[config.mk]
export PLATFORM = asap7
export DESIGN_NAME = fp16_add_arbiter
export DESIGN_NICKNAME = d
export VERILOG_FILES = /design/src/rtl/fp16_add_arbiter.sv
export SDC_FILE = /design/constraint.sdc
export NUM_CORES = 1
export LEC_CHECK = 0
export BUFFER_PORTS_ARGS = -buffer_cell BUFx2_ASAP7_75t_R
export CAP_MARGIN = 20
export CORE_MARGIN = 1
export CORE_UTILIZATION = 40
export CORNER = TC
export DETAILED_ROUTE_END_ITERATION = 10
export PLACE_DENSITY = 0.71
export SLEW_MARGIN = 20
export SYNTH_ARGS = -nofsm -noshare
export SYNTH_HDL_FRONTEND = slang
export SYNTH_SLANG_ARGS = --single-unit
[constraint.sdc]
# times in ps, capacitances in fF
create_clock -name CLK -period 610 [get_ports CLK]
set_input_delay 61 -clock CLK [delete_from_list [all_inputs] [get_ports CLK]]
set_output_delay 61 -clock CLK [all_outputs]
set_load 1 [all_outputs]
[src/rtl/fp16_add_arbiter.sv]
// rtl/fp16_add_arbiter.sv - two-requester round-robin sequencer for a shared multi-cycle fp16 adder
//
// Purpose: accepts one operand pair at a time from requester 0 or 1, launches the
// shared fp16 add datapath with a one-cycle start pulse, waits for done and
// returns the sum and exception flag to the requester that owns the transaction.
//
// Ports:
//   CLK, RST                       clock (rising edge), asynchronous active-high reset
//   IN_REQx_VALID / OUT_REQx_READY request handshake, IN_REQx_A/B operands (x = 0,1)
//   OUT_RSPx_VALID / IN_RSPx_READY response handshake, OUT_RSPx_RESULT/EXC payload
//   OUT_DP_START, OUT_DP_A/B       launch pulse and operands to the datapath
//   IN_DP_DONE, IN_DP_RESULT/EXC   datapath completion pulse and payload
//   OUT_BUSY                       high whenever a transaction is in progress
//
// Optional feature macro: FP16_ARB_TIMEOUT_EN
//   When defined, a watchdog ends WAIT after TIMEOUT_CYCLES cycles without done,
//   returning qNaN (16'h7E00) with the exception flag set.

module fp16_add_arbiter #(
  parameter int TIMEOUT_CYCLES = 16,
  parameter int CNT_W          = 5
) (
  input  logic        CLK,
  input  logic        RST,
  input  logic        IN_REQ0_VALID,
  output logic        OUT_REQ0_READY,
  input  logic [15:0] IN_REQ0_A,
  input  logic [15:0] IN_REQ0_B,
  input  logic        IN_REQ1_VALID,
  output logic        OUT_REQ1_READY,
  input  logic [15:0] IN_REQ1_A,
  input  logic [15:0] IN_REQ1_B,
  output logic        OUT_RSP0_VALID,
  input  logic        IN_RSP0_READY,
  output logic [15:0] OUT_RSP0_RESULT,
  output logic        OUT_RSP0_EXC,
  output logic        OUT_RSP1_VALID,
  input  logic        IN_RSP1_READY,
  output logic [15:0] OUT_RSP1_RESULT,
  output logic        OUT_RSP1_EXC,
  output logic        OUT_DP_START,
  output logic [15:0] OUT_DP_A,
  output logic [15:0] OUT_DP_B,
  input  logic        IN_DP_DONE,
  input  logic [15:0] IN_DP_RESULT,
  input  logic        IN_DP_EXC,
  output logic        OUT_BUSY
);

  typedef enum logic [1:0] {S_IDLE, S_ISSUE, S_WAIT, S_RESP} state_t;

  state_t      state, state_nx;
  logic [15:0] op_a, op_b, res_q;
  logic        exc_q, owner, last_grant;
  logic        grant0, grant1;
  logic        timeout;

  // Ties go to the requester that was not granted last. READY is held low
  // during reset so no handshake appears while the block is being cleared.
  always_comb begin
    grant0 = 1'b0;
    grant1 = 1'b0;
    if (state == S_IDLE && !RST) begin
      if (IN_REQ0_VALID && (!IN_REQ1_VALID || last_grant))
        grant0 = 1'b1;
      else if (IN_REQ1_VALID)
        grant1 = 1'b1;
    end
  end

`ifdef FP16_ARB_TIMEOUT_EN
  logic [CNT_W-1:0] wait_cnt;

  // Counter holds the number of completed WAIT cycles; timeout fires during
  // the last allowed WAIT cycle so RESP follows exactly TIMEOUT_CYCLES waits.
  assign timeout = (state == S_WAIT) && !IN_DP_DONE &&
                   (wait_cnt == CNT_W'(TIMEOUT_CYCLES - 1));

  always_ff @(posedge CLK or posedge RST) begin
    if (RST)
      wait_cnt <= '0;
    else if (state == S_ISSUE)
      wait_cnt <= '0;
    else if (state == S_WAIT)
      wait_cnt <= wait_cnt + 1'b1;
  end
`else
  logic [CNT_W-1:0] unused_timeout_cfg;
  assign unused_timeout_cfg = CNT_W'(TIMEOUT_CYCLES);
  assign timeout = 1'b0;
`endif

  always_comb begin
    state_nx        = state;
    OUT_REQ0_READY  = grant0;
    OUT_REQ1_READY  = grant1;
    OUT_DP_START    = 1'b0;
    OUT_DP_A        = 16'h0000;
    OUT_DP_B        = 16'h0000;
    OUT_RSP0_VALID  = 1'b0;
    OUT_RSP0_RESULT = 16'h0000;
    OUT_RSP0_EXC    = 1'b0;
    OUT_RSP1_VALID  = 1'b0;
    OUT_RSP1_RESULT = 16'h0000;
    OUT_RSP1_EXC    = 1'b0;
    OUT_BUSY        = (state != S_IDLE);
    case (state)
      S_IDLE: begin
        if (grant0 || grant1)
          state_nx = S_ISSUE;
      end
      S_ISSUE: begin
        OUT_DP_START = 1'b1;
        OUT_DP_A     = op_a;
        OUT_DP_B     = op_b;
        state_nx     = S_WAIT;
      end
      S_WAIT: begin
        OUT_DP_A = op_a;
        OUT_DP_B = op_b;
        if (IN_DP_DONE || timeout)
          state_nx = S_RESP;
      end
      S_RESP: begin
        if (owner) begin
          OUT_RSP1_VALID  = 1'b1;
          OUT_RSP1_RESULT = res_q;
          OUT_RSP1_EXC    = exc_q;
          if (IN_RSP1_READY)
            state_nx = S_IDLE;
        end else begin
          OUT_RSP0_VALID  = 1'b1;
          OUT_RSP0_RESULT = res_q;
          OUT_RSP0_EXC    = exc_q;
          if (IN_RSP0_READY)
            state_nx = S_IDLE;
        end
      end
      default: state_nx = S_IDLE;
    endcase
  end

  always_ff @(posedge CLK or posedge RST) begin
    if (RST) begin
      state      <= S_IDLE;
      op_a       <= 16'h0000;
      op_b       <= 16'h0000;
      res_q      <= 16'h0000;
      exc_q      <= 1'b0;
      owner      <= 1'b0;
      last_grant <= 1'b1;
    end else begin
      state <= state_nx;
      if (grant0 || grant1) begin
        op_a       <= grant1 ? IN_REQ1_A : IN_REQ0_A;
        op_b       <= grant1 ? IN_REQ1_B : IN_REQ0_B;
        owner      <= grant1;
        last_grant <= grant1;
      end
      // A done outside WAIT is stray and ignored; done beats a same-cycle timeout.
      if (state == S_WAIT) begin
        if (IN_DP_DONE) begin
          res_q <= IN_DP_RESULT;
          exc_q <= IN_DP_EXC;
        end else if (timeout) begin
          res_q <= 16'h7E00;
          exc_q <= 1'b1;
        end
      end
    end
  end

endmodule
# Word level (Yosys, flattened, before mapping)
# Index checks and enable logic that the tools add are counted.
[classes]
eq_ne = 7
n_mux = 30
n_reduce_logical = 11
[ops]
columns = ["op", "n"]
rows = [
  ["two-way mux 16 bit", 9],
  ["two-way mux 1 bit", 15],
  ["two-way mux 2 bit", 5],
  ["case mux 2 bit (4 select lines)", 1],
  ["!= test 3 bit (second input constant)", 2],
  ["== test 2 bit (second input constant)", 2],
  ["AND reduction 4 bit", 1],
  ["== test 2 x 1 -> 1 bit (second input constant)", 1],
  ["logical AND 1 bit", 2],
  ["logical NOT 1 bit", 2],
  ["logical NOT 2 bit", 1],
  ["logical OR 1 bit", 2],
  ["!= test 2 x 1 -> 1 bit (second input constant)", 1],
  ["!= test 2 bit (second input constant)", 1],
  ["AND reduction 2 bit", 1],
  ["nonzero test 2 bit", 1],
  ["OR reduction 2 bit", 1],
]
[totals]
regBits = 53
input_bits = 88
out_inout_bits = 72
elab_cells = 55

# Longest topological paths before layout
# Gate-level depths: netlist (run 1).
[logic_depth]
word_depth = 8
ltp_mapped = 7

# Worst setup path after synthesis (run 1)
# No wires, ideal clock.
[synth_path]
kind = "reg-to-output"
startpoint = "reg state[0]"
endpoint = "out OUT_RSP0_RESULT[10]"
t_arrival_ps = 226.8
setup_slack_ps = 322.2
stages_incl_launch_ff = 5
cell_sequence = "DFFASRHQNx1 > NOR2x1 > NAND2x1 > BUFx2 > NOR2x1"
[synth_via]
elab_chain_cells = 2
[synth_lines]
columns = ["element", "line", "source"]
rows = [
  ["start: declaration", "52", "state_t state, state_nx;"],
  ["start signal: assignment", "153", "state <= state_nx;"],
  ["== test 2 bit", "107", "case (state)"],
  ["two-way mux 16 bit", "107", ""],
  ["end: declaration", "35", "output logic [15:0] OUT_RSP0_RESULT,"],
]
# Every way passes these cells.

# Worst setup path in the final report (run 1)
[layout_path]
startpoint = "reg state[1]"
endpoint = "out OUT_DP_A[3]"
[layout_via]
elab_chain_cells = 3
[layout_lines]
columns = ["element", "line", "source"]
rows = [
  ["== test 2 bit / == test 2 x 1 -> 1 bit (equally long branches)", "107", ""],
  ["OR reduction 2 bit (no line) (*)", "n/a", ""],
  ["two-way mux 16 bit (*)", "107", ""],
  ["end: declaration", "42", "output logic [15:0] OUT_DP_A,"],
]
# Every way passes the cells marked *; elsewhere a longest branch is shown, timed or not.

==> results of run 1 <==
==> worst max path at each step <==
stage                         from             endpoint  slack [ps]  cells after the start
after floorplan           state[0]  OUT_RSP0_RESULT[10]         322                      4
after global placement    state[1]   OUT_RSP0_RESULT[2]         291                      4
after detailed placement  state[1]         OUT_RSP0_EXC         283                      4
after CTS                 state[0]         OUT_RSP0_EXC         212                      4
after global routing      state[0]         OUT_RSP0_EXC         193                      4
final                     state[1]          OUT_DP_A[3]         214                      3
==> worst max-delay path, delay by kind of cell (launching register included) <==
family / cells / cell delay (ps)
xor gates and xnor gates: 1 / 101
and+or+nand+nor: 1 / 31
DFF: 1 / 95
buffers and inverters: 1 / 29
==> sequential cells by signal, summed over array words and instances (netlist names) <==
register    count
state           2
exc_q           1
op_a           16
res_q          16
last_grant      1
owner           1
op_b           16
==> area by class of cell <==
class,count,area (µm²),share of cell area (%)
timing repair buffer,161,11.77,21.23
multi-input combinational,153,16.81,30.33
tie,53,2.318,4.183
tap,72,2.100,3.788
inverter,39,1.720,3.104
sequential,53,20.09,36.25
clock buffer,7,0.6124,1.105
==> through the flow <==
step	instances	hold slack (ps)	power [µW]
after CTS	538	15.35	556.5
after global placement	531	64.27	510.8
after global routing	538	9.952	577.0
after floorplan	319	61.09	425.4
final	538	17.23	551.4
after detailed placement	531	65.08	513.6
==> cells in the final DEF, fill, tap and decap left out, drive strengths merged <==
master | synthesis | layout
NAND3 | 1 | 1
OA211 | 1 | 1
INV | 39 | 39
OA21 | 17 | 17
AO222 | 32 | 32
OR3 | 3 | 3
XNOR2 | 1 | 1
AOI21 | 2 | 2
AO21 | 1 | 1
AND2 | 3 | 3
BUF | 21 | 168
AND3 | 1 | 1
NAND2 | 22 | 22
DFFASRHQN | 53 | 53
TIEHI | 1 | 53
OAI21 | 1 | 1
NOR2 | 68 | 68
==> report_power, final <==
part | leakage, µW | switching, µW | internal (µW)
Combinational | 0.0273 | 136 | 151
Clock | 0.000648 | 29.4 | 15.5
Sequential | 0.00931 | 48.9 | 170
Total | 0.0373 | 214 | 337
==> metal layers <==
layer,track usage [%],up-vias
M2,16.38,1653
M4,6.245,67
M6,0,0
M7,0,-
M1,-,1239
M5,3.648,0
M3,12.87,257
==> logic make-up (layout without fill, tap and decap cells) <==
| family | after synthesis | in the layout | share of synthesized area (%) |
|---|---|---|---|
| AND/OR/NAND/NOR | 98 | 98 | 21.63 |
| buffers and inverters | 60 | 207 | 8.783 |
| AO/OA/AOI/OAI | 54 | 54 | 19.47 |
| flip-flops | 53 | 53 | 49.60 |
| other | 1 | 53 | 0.1080 |
| XOR/XNOR | 1 | 1 | 0.3960 |
==> flow_results.org, run 1 <==
** Floorplan
- The die is ~12 µm tall.
- Core Footprint :: between 90 and 100 µm²
- The floorplan step defined a die boundary enclosing approximately 150 µm².
- Once the floorplan was initialized, standard cells occupied approximately two fifths of the core.
- In this run the count of I/O pins placed on the die edge is between 150 and 200.
- The floorplan has 36 rows.
- Chip Width :: ~12 µm

** STA
- Setup Skew :: 4.861 ps
- Sum Neg Setup Slack :: 0 ps
- Setup repair after global routing missed its margin :: no
- Based on the critical path, the design can be clocked at up to 2525 MHz.
- Final Hold Fails :: 0
- Worst Setup Slack, final :: approximately 210 ps
- The total count of max-transition violations in the final report was 0.
- Number of endpoints failing setup at the final stage :: 0
- The routed design could run at a clock period as short as 396.1 ps.
- The final critical path takes up 64.93% of the cycle.
- Tightest Pin Transition :: 228.2 ps
- Worst slew slack as a fraction of its limit :: ~29%

** CTS
- Count of hold-fix buffers inserted at cts :: 0
- CTS tree :: done
- Post-CTS resize count :: 0
- Buffers inserted during clock tree synthesis total 5.
- Number of setup buffers added after CTS :: 0
- In this run the number of H-tree levels came out at 2.
- The root buffer cell chosen for the clock tree is BUFx2.
- Clock-pin slew was measured on the worst setup and hold paths at 44 ps.
- The clock net in this run drives a total of between 50 and 60 sinks.
- Later-pin clock latency in the skew report :: around 55 ps
- Number of buffers on the longest clock path :: 2

** Critical path
- The worst setup path is launched from a flip-flop.
- Critical Path Max Stage Delay :: 101 ps
- The worst setup path is captured at a primary output.
- Sequence of cells on the critical path :: XNOR2x2, NOR2x1, BUFx2
- Measured in cells, the most critical reg-to-reg path has a length of 5.
- Required arrival time at the worst endpoint :: approximately 550 ps
- Register-to-Register Setup Slack :: 293 ps
- The critical path in this run is classified as reg -> out.
- In this run the critical register-to-register path is launched from state[0].
- The largest individual stage delay along the critical path comes from the cell XNOR2x2.
- Largest fanout on the critical path :: 32
- Reg-to-reg endpoint :: res_q[11]
- At the worst endpoint, the arrival time is 335 ps.

** Drt
- Aggregate routed wire length :: 939 µm
- After detailed routing, the average wire length per cell comes to roughly 1.7 µm.
- For this run, the detailed router's first-pass iteration total came to 4.
- The count of nets left with antenna violations once routing finished came out at 0.
- Uppermost layer routed :: M5
- WL M2 :: 331 µm
- Post-route DRC :: 0
- Summing over every cut layer, the via total after detailed routing is 3216.
- Wire length on M3 :: approximately 380 µm
- WL M4 :: ~160 µm
- Violation count after the first detailed-routing iteration :: 35
- Dividing the detail-routed via count by the number of cells gives 5.978.

** Yosys
- Syn_area_per_cell :: ~0.15 µm²
- Most instantiated flip-flop cell in the synthesis netlist :: DFFASRHQNx1
- In the post-synthesis netlist, the cell with the most instances is NOR2x1.
- For this run, asynchronously set or reset flops after synthesis account for 100.0%.
- Synth top cells by count :: 67 x NOR2x1, 53 x DFFASRHQNx1, 39 x INVx1
- For this run, the number of Yosys warnings is 1.
- Number of distinct library cells after synthesis :: 21
- The synthesized design spends more area on one cell type than any other, namely DFFASRHQNx1.
- Share of the synthesized area in the top cell type :: 49.60%
- The share of the Yosys chip area taken by registers is 49.60%.
- By area the synthesized netlist is led by DFFASRHQNx1 50%, NOR2x1 14%, AO222x2 14%.
- Post-synth design cell area :: 40.50 µm²
- Gate count after technology mapping :: 267
- Flop and latch count out of synthesis :: between 50 and 60

** Finish
- Of the cells placed in the final design, the portion with a size suffix greater than 1 is 48.28%.
- Fillers :: 522
- The repair_antennas step left the layout with diodes totalling 0.
- Final layout net count :: between 500 and 600
- Utilization of the core after routing :: 57.07%
- The finished cells cover 55.42 µm².
- Compared with the post-synthesis result, the final layout area differs by 36.83%.

** Global route
- Summed over all layers, the global routing overflow is 0.
- Entering global routing, the biggest net connects between 50 and 60 pins.
- The number of global-route vias before repair came to between 3000 and 4000.
- The first global-routing pass estimated 1488 µm of wire.
- Global routing usage summed across all routing layers :: 7.800%

** Placed design
- Detailed placement ended at an HPWL of 742.6 µm.
- In this run the tool buffered the top-level ports with 159 buffer cells.
- Before CTS, the worst setup slack after placement is 282.9 ps.
- Placer's final routability congestion estimate :: 0.5300
- In this run the cell area measured after placement is between 50 and 60 µm².

** Hold path
- Hold/Removal Path Class :: in -> reg
- The startpoint identified for the worst hold timing path is IN_DP_RESULT[1].
- The path with the worst hold slack has its endpoint at res_q[1].
- Counting instances, the worst hold path has a depth of 2.

** Job
- Across the run, the number of max-cap violations was 0.

** Power
- Largest vdd supply drop :: 3.107 mV
- Static leakage :: between 0.03 and 0.04 µW
- Power per standard cell area :: 9949 nW/µm²

** Status
- Run status :: completed
(Power assumes the default switching activity.)
==> inputs of run 2 (changes only) <==
- ABC_AREA: not set -> 1
- PLACE_DENSITY: 0.71 -> 0.7
- clock period: 610 -> 370 ps (I/O delays scaled with it)
==> flow_results.org, run 2 <==
** Floorplan
- Core Footprint :: 108.0 µm² (+11%)
- The initial cell density of the core is 41.48% (-0.23 points).
- The die extent in x came to 12.59 µm (+4.3%).
- The overall die height was 12.59 µm (+4.3%).
- Number of top-level pins :: 160 (unchanged)
- Count of standard-cell rows :: 38 (+5.6%)
- The area enclosed by the die boundary is 158.4 µm² (+8.9%).

** STA
- Setup repair after global routing left no endpoint under its margin.
- The relative max-transition margin was 51.20% (+23 points).
- Ratio of final minimum period to clock period :: 92.12%
- Fmax achieved :: 2934 MHz
- The maximum clock skew at final layout came to 5.921 ps (+1.059 ps).
- Final Hold Fails :: 0 (unchanged)
- Clock period minus worst slack :: approximately 340 ps
- Number of endpoints failing setup at the final stage :: 0 (unchanged)
- Sum Neg Setup Slack :: 0 ps (unchanged)
- The slew of the pin with the lowest slew margin came to 156.1 ps (-72.06 ps).
- Pins Over Slew Limit :: 0 (unchanged)

** Finish
- The library cells used most frequently in the layout, excluding fill and tap cells, are 261 x BUFx2, 84 x NOR2x1, 53 x DFFASRHQNx1, 53 x TIEHIx1.
- The design area was 67.75 µm² (+22%).
- Most common library cell in the layout ignoring fill and taps :: BUFx2
- Relative to the synthesized area, the layout overhead comes to 51.17%.
- The ratio of cells with drive above 1 in the final layout was 46.97% (-1.3 points).
- Final cell count without fillers :: 687 (+28%)
- Fillers :: 554 (+6.1%)
- Ant. Diodes :: 0 (unchanged)
- In the final layout, the registers with the most flip-flops are op_a (16), op_b (16), res_q (16).
- Final layout net count :: 698 (+26%)

** CTS
- The deepest level of the CTS H-tree is 2 (unchanged).
- The largest buffer count on any clock path came to 2 (unchanged).
- Buffer cell driving the clock tree root :: BUFx2
- The clock network latency to the later pin of the worst-skew pair is 59 ps (+4 ps).
- Clock slew seen by the registers of the worst setup and hold paths :: 48 ps (+4 ps)
- The number of sinks driven by the clock tree is 53 (unchanged).
- TritonCTS built the clock tree.
- The clock buffer count from CTS came to 5 (unchanged).

** Drt
- Aggregate routed wire length :: 1138 µm (+21%)
- Violation count after the first detailed-routing iteration :: 49 (+40%)
- WL M4 :: 118 µm (-27%)
- The count of TritonRoute iterations in the first routing pass is 4 (unchanged).
- Per-cell routed wire length :: 1.656 µm (-5.1%)
- Wire length on M3 :: 521 µm (+38%)
- The number of vias per cell is 5.799 (-3.0%).
- The total number of vias was 3984 (+24%).
- The post-detailed-route DRC marker count is 0 (unchanged).
- WL M2 :: 419 µm (+27%)
- The number of routed nets with antenna violations was 0 (unchanged).

** Critical path
- The data required time of the critical path came to 333 ps (-216 ps).
- The worst setup path is of the reg -> out kind.
- For this design, the slowest cell found on the critical path is DFFASRHQNx1.
- Register-to-Register Setup Slack :: 58 ps (-235 ps)
- Largest fanout on the critical path :: 22 (-31%)
- The arrival time reported for the critical path endpoint is 304 ps (-31 ps).
- The signal on the critical path passes through AND2x4, NAND2x2, NOR2x2, BUFx6f, BUFx2.
- The worst setup path is launched from a flip-flop.
- Worst setup EP type :: primary output
- Critical Path Max Stage Delay :: 73 ps (-28 ps)
- The startpoint identified for the worst register-to-register timing path is state[0].
- Start point of the critical path :: state[0]

** Hold path
- The startpoint identified for the worst hold timing path is IN_REQ0_B[0].
- Hold/Removal Path Class :: in -> reg

** Placed design
- The instance count after placement with tap cells included was 580 (+9.2%).
- IO Port Bufs :: 159 (unchanged)
- The area after detailed placement was 59.68 µm² (+8.9%).
- Post-detailed-placement half-perimeter wirelength :: 817.9 µm (+10%)
- The global placement routability congestion came to 0.5585 (+5.4%).

** Global route
- Global routing usage summed across all routing layers :: 8.532% (+0.73 points)
- First-pass GRT wire length :: 1805 µm (+21%)
- Largest net degree at the start of global routing :: 54 (unchanged)
- The number of global-route vias before repair was 3927 (+28%).
- Remaining Overflow, GRT :: 0 (unchanged)

** Job
- # Max-Cap Violations :: 0 (unchanged)

** Yosys
- Share of the synthesized area in the top cell type :: 44.83% (-4.8 points)
- The area of the mapped netlist was 44.82 µm² (+11%).
- Most frequent cell after synthesis :: NOR2x1
- The fraction of registers with async set/reset came to 100.0% (unchanged).
- The synthesized area per cell is 0.1455 µm² (-4.1%).
- Flop and latch count out of synthesis :: 53 (unchanged)
- Synth area leader :: DFFASRHQNx1
- The number of distinct library cells after synthesis is 24 (+14%).
- Ranked by instance count, the synthesized netlist is headed by 84 x NOR2x1, 53 x DFFASRHQNx1, 33 x OR3x1.
- Gate count after technology mapping :: 308 (+15%)
- Largest cells by area after synthesis :: DFFASRHQNx1 45%, NOR2x1 16%, AOI22x1 10%
- The sequential-to-total area share from yosys stat is 44.83% (-4.8 points).
- Most instantiated flip-flop cell in the synthesis netlist :: DFFASRHQNx1
- The number of warnings reported in the yosys synthesis log came to 1 (unchanged).

** Status
- Run status :: completed

** Power
- Power per standard cell area :: 15180 nW/µm² (+53%)
- The maximum resistive drop on vdd came to 6.853 mV (+120%).
- Static leakage :: 0.05150 µW (+38%)
run 2: cell count changes after synthesis, moves of 3 or more:
cell / previous run / this run
AOI22x1: 0 / 32
AO21x1: 1 / 21
BUFx4f: 0 / 3
BUFx2: 15 / 12
NAND2x1: 21 / 32
INVx2: 0 / 3
NOR2x1: 67 / 84
BUFx3: 2 / 6
OA21x2: 17 / 1
AO222x2: 32 / 0
OR3x1: 3 / 33
AND2x2: 3 / 0
INVx1: 39 / 7
NOR3x1: 0 / 3
run 2: area by class of cell:
class                           instances  area, µm²  share of cell area, %
Clock buffer                            6     0.5395                 0.7962
Clock inverter                          2     0.1604                 0.2367
Inverter                               10     0.4811                 0.7101
Multi-Input combinational cell        218      21.74                  32.09
Sequential cell                        53      20.09                  29.65
Tap cell                               76      2.216                  3.271
Tie cell                               53      2.318                  3.422
Timing Repair Buffer                  269      20.21                  29.83
run 2: kinds of logic after synthesis:
group	after synthesis	share of synthesized area (%)
other cells	1	0.09759
xor+xnor	1	0.3578
compound gates	57	15.52
buf+inv	36	6.604
flops	53	44.83
simple gates	160	32.60
run 2: layer usage:
layer | global-route usage (%) | vias up | share of wire [%]
M7 | 0 | - | 0
M6 | 0 | 2 | 0
M5 | 4.097 | 2 | 6.9
M4 | 3.821 | 84 | 10
M3 | 16.17 | 262 | 46
M2 | 18.13 | 2067 | 37
M1 | - | 1567 | -
run 2: final timing paths:
kind | to | depth (start not counted)
setup reg to reg | op_a[11] | 9
max in group asynchronous | last_grant | 3
hold / removal | op_b[0] | 4
min in group asynchronous | state[1] | 3
setup / recovery | OUT_REQ0_READY | 5
hold reg to reg | op_a[6] | 2
run 2: timing repair:
| action | 4_1_cts | 5_1_grt |
|---|---|---|
| cloned | 0 | 0 |
| hold endpoints to repair | 50 | 3 |
| pin swaps | 1 | 0 |
| gates resized for setup | 0 | 1 |
| setup buffers | 2 | 0 |
| hold buffers | 94 | 3 |
| endpoints found under the setup margin | 4 | 1 |
run 2: through the flow:
stage          hold slack (ps)  worst slack, ps  util, %  total power [µW]
5_1_grt                0.04446            16.88    62.71              1070
4_1_cts                 0.3860            14.13    62.50              1032
6_report                 3.608            29.15    62.71              1029
2_1_floorplan            41.82            84.17        -             745.2
3_5_place_dp             60.48            75.06    55.24             900.1
3_3_place_gp             60.10            79.89    55.24             892.0
run 2: power by group:
group	total [µW]	internal, µW	leakage [µW]	switching [µW]
sequential	368	289	0.00916	79.0
combinational	581	290	0.0416	291
clock	79.6	25.5	0.000759	54.1
total	1030	605	0.0515	424
run 2: worst max-delay path, delay by kind of cell (launching register included):
family | cells | cell delay, ps
AND/OR/NAND/NOR | 3 | 91
buffers and inverters | 2 | 73
flip-flops | 1 | 73
==> inputs of run 3 (changes only) <==
- CORE_UTILIZATION: 40 -> 49
- PLACE_DENSITY: 0.7 -> 0.82
==> flow_results.org, run 3 (synthesis gave the netlist of run 2 again) <==
** Placed design
- The area after detailed placement was 59.27 µm² (-0.68%).
- Post-detailed-placement half-perimeter wirelength :: 792.1 µm (-3.2%)
- The number of port buffers came to 159 (unchanged).
- The global placement routability congestion was 0.5689 (+1.9%).

** Floorplan
- The area enclosed by the die boundary was 133.7 µm² (-16%).
- Core Footprint :: 89.81 µm² (-17%)
- Chip Height :: 11.56 µm (-8.1%)
- Number of top-level pins :: 160 (unchanged)
- The number of placement rows is 35 (-7.9%).
- The initial cell density of the core came to 49.90% (+8.4 points).
- The die extent in x came to 11.56 µm (-8.1%).

** Finish
- The design area is 66.40 µm² (-2.0%).
- The area taken by flip-flops and latches came to 20.09 µm² (unchanged).
- Footprint of the multi-input gates :: 21.72 µm² (about the same)
- The area growth from synthesis to layout is 48.15%.
- The layout filler cell count is 442 (-20%).
- Largest registers ranked by flip-flop count :: op_a (16), op_b (16), res_q (16)
- The final layout net count came to 684 (-2.0%).
- Commonest cells after routing, fill and taps aside :: 246 x BUFx2, 84 x NOR2x1, 53 x DFFASRHQNx1, 53 x TIEHIx1, 33 x OR3x1
- The number of antenna diodes was 0 (unchanged).
- The ratio of cells with drive above 1 in the final layout was 45.56% (-1.4 points).
- Most common library cell in the layout ignoring fill and taps :: BUFx2

** CTS
- Number of buffers on the longest clock path :: 2 (unchanged)
- The number of sinks driven by the clock tree was 53 (unchanged).
- Number of buffers created by CTS :: 5 (unchanged)
- The clock network latency to the later pin of the worst-skew pair came to 58 ps (about the same).
- Htree depth :: 2 (unchanged)
- Buffer cell driving the clock tree root :: BUFx2
- Clock slew seen by the registers of the worst setup and hold paths :: 48 ps (about the same)
- The post-cts resize count came to 0 (unchanged).
- CTS tree :: done

** Global route
- Remaining Overflow, GRT :: 0 (unchanged)
- The first-pass GRT wire length was 1761 µm (-2.4%).
- The pin count of the biggest net entering global routing is 54 (unchanged).
- Global routing usage summed across all routing layers :: 9.860% (+1.3 points)
- The number of global-route vias before repair is 3841 (-2.2%).

** Critical path
- Required arrival time at the worst endpoint :: 333 ps (about the same)
- The arrival time reported for the critical path endpoint is 319 ps (+15 ps).
- The maximum fanout encountered on the critical timing path is 17 (-23%).
- Class of the most critical setup path :: reg -> out
- The worst setup path is captured at a primary output.
- The worst setup path is launched from a flip-flop.

** STA
- The relative max-transition margin is 40.39% (-11 points).
- Setup repair after global routing left no endpoint under its margin.
- Final Hold Fails :: 0 (unchanged)
- Ratio of final minimum period to clock period :: 96.30% (+4.2 points)
- Pins Over Slew Limit :: 0 (unchanged)
- The final-layout setup total negative slack is 0 ps (unchanged).
- Fmax achieved :: 2807 MHz (-4.3%)
- The final period demand of the worst path was 356.3 ps (+15.46 ps).
- Setup Skew :: 5.746 ps (-0.1743 ps)
- Tightest Pin Transition :: 190.8 ps (+34.61 ps)
- The final setup violation count came to 0 (unchanged).

** Power
- Power per standard cell area :: 15070 nW/µm² (-0.78%)
- The leakage power total is 0.05019 µW (-2.5%).
- The maximum resistive drop on vdd came to 5.935 mV (-13%).

** Drt
- The number of routed nets with antenna violations was 0 (unchanged).
- The post-detailed-route DRC marker count came to 0 (unchanged).
- Detailed-route vias per instance :: 5.873 (+1.3%)
- The count of TritonRoute iterations in the first routing pass is 4 (unchanged).
- The average routed wire per standard cell was 1.625 µm (-1.9%).
- The overall routed net length is 1084 µm (-4.7%).
- The total number of vias came to 3917 (-1.7%).
- The number of DRC markers after the initial detailed-route iteration came to 122 (+150%).

** Status
- Run status :: completed

** Hold path
- Hold/Removal Path Class :: in -> reg

** Job
- The total of max-cap violations is 0 (unchanged).
-- run 3: changes by cell type in the layout (fill, tap and decap cells not counted), sizes merged --
cell,previous run,this run
BUF,275,261
-- run 3: path summary, 6_finish.rpt --
kind,start,endpoint,slack [ps],cells past startpoint
max in group asynchronous,RST,last_grant,271,3
setup reg to reg,state[1],op_b[7],72,6
hold reg to reg,op_b[15],op_b[15],69,2
hold / removal,IN_REQ0_A[2],op_a[2],4,4
min in group asynchronous,RST,state[0],27,3
setup / recovery,state[1],OUT_REQ1_READY,14,5
-- run 3: layout make-up --
| class | instances | area share [%] |
|---|---|---|
| clock buffer | 6 | 0.8564 |
| clock inverter | 2 | 0.2196 |
| inverter | 10 | 0.7246 |
| multi-input combinational | 218 | 32.72 |
| sequential | 53 | 30.26 |
| tap | 70 | 3.074 |
| tie | 53 | 3.491 |
| timing repair buffer | 255 | 28.66 |
-- run 3: where the power goes --
| part | switching [µW] | internal, µW | total (µW) | leakage [µW] |
|---|---|---|---|---|
| sequential | 81.6 | 289 | 371 | 0.00916 |
| combinational | 280 | 268 | 548 | 0.0402 |
| clock | 54.0 | 27.6 | 81.6 | 0.000801 |
| total | 416 | 585 | 1000 | 0.0502 |
-- run 3: critical path: stages (launching register included) --
cell         delay, ps
DFFASRHQNx1         91
AND2x4              34
NAND2x2             17
NOR2x2              37
BUFx3               47
BUFx2               29
-- run 3: timing repair --
action,CTS,global route
hold endpoints to repair,50,0
hold buffers,82,0
setup buffers,3,2
setup endpoints to repair,1,27
-- run 3: routing by layer --
metal / up-vias / GRT usage (%) / routed length [µm]
M4: 71 / 4.816 / 129
M2: 2020 / 20.96 / 372
M7: - / 0 / 0
M5: 2 / 4.095 / 73
M6: 2 / 0 / 0
M3: 283 / 18.92 / 508
M1: 1539 / - / -
-- run 3: stage by stage --
step                      setup WS [ps]  instances  total power, µW  util (%)  hold slack, ps
after global routing             0.3448        667             1039     73.93          0.5405
after CTS                         1.535        665            997.7     73.73           1.976
after floorplan                   84.17        360            745.2         -           41.82
after global placement            64.08        572            884.1     65.99           60.05
final                             13.69        667             1000     73.93           3.596
after detailed placement          55.86        572            893.3     65.99           60.61
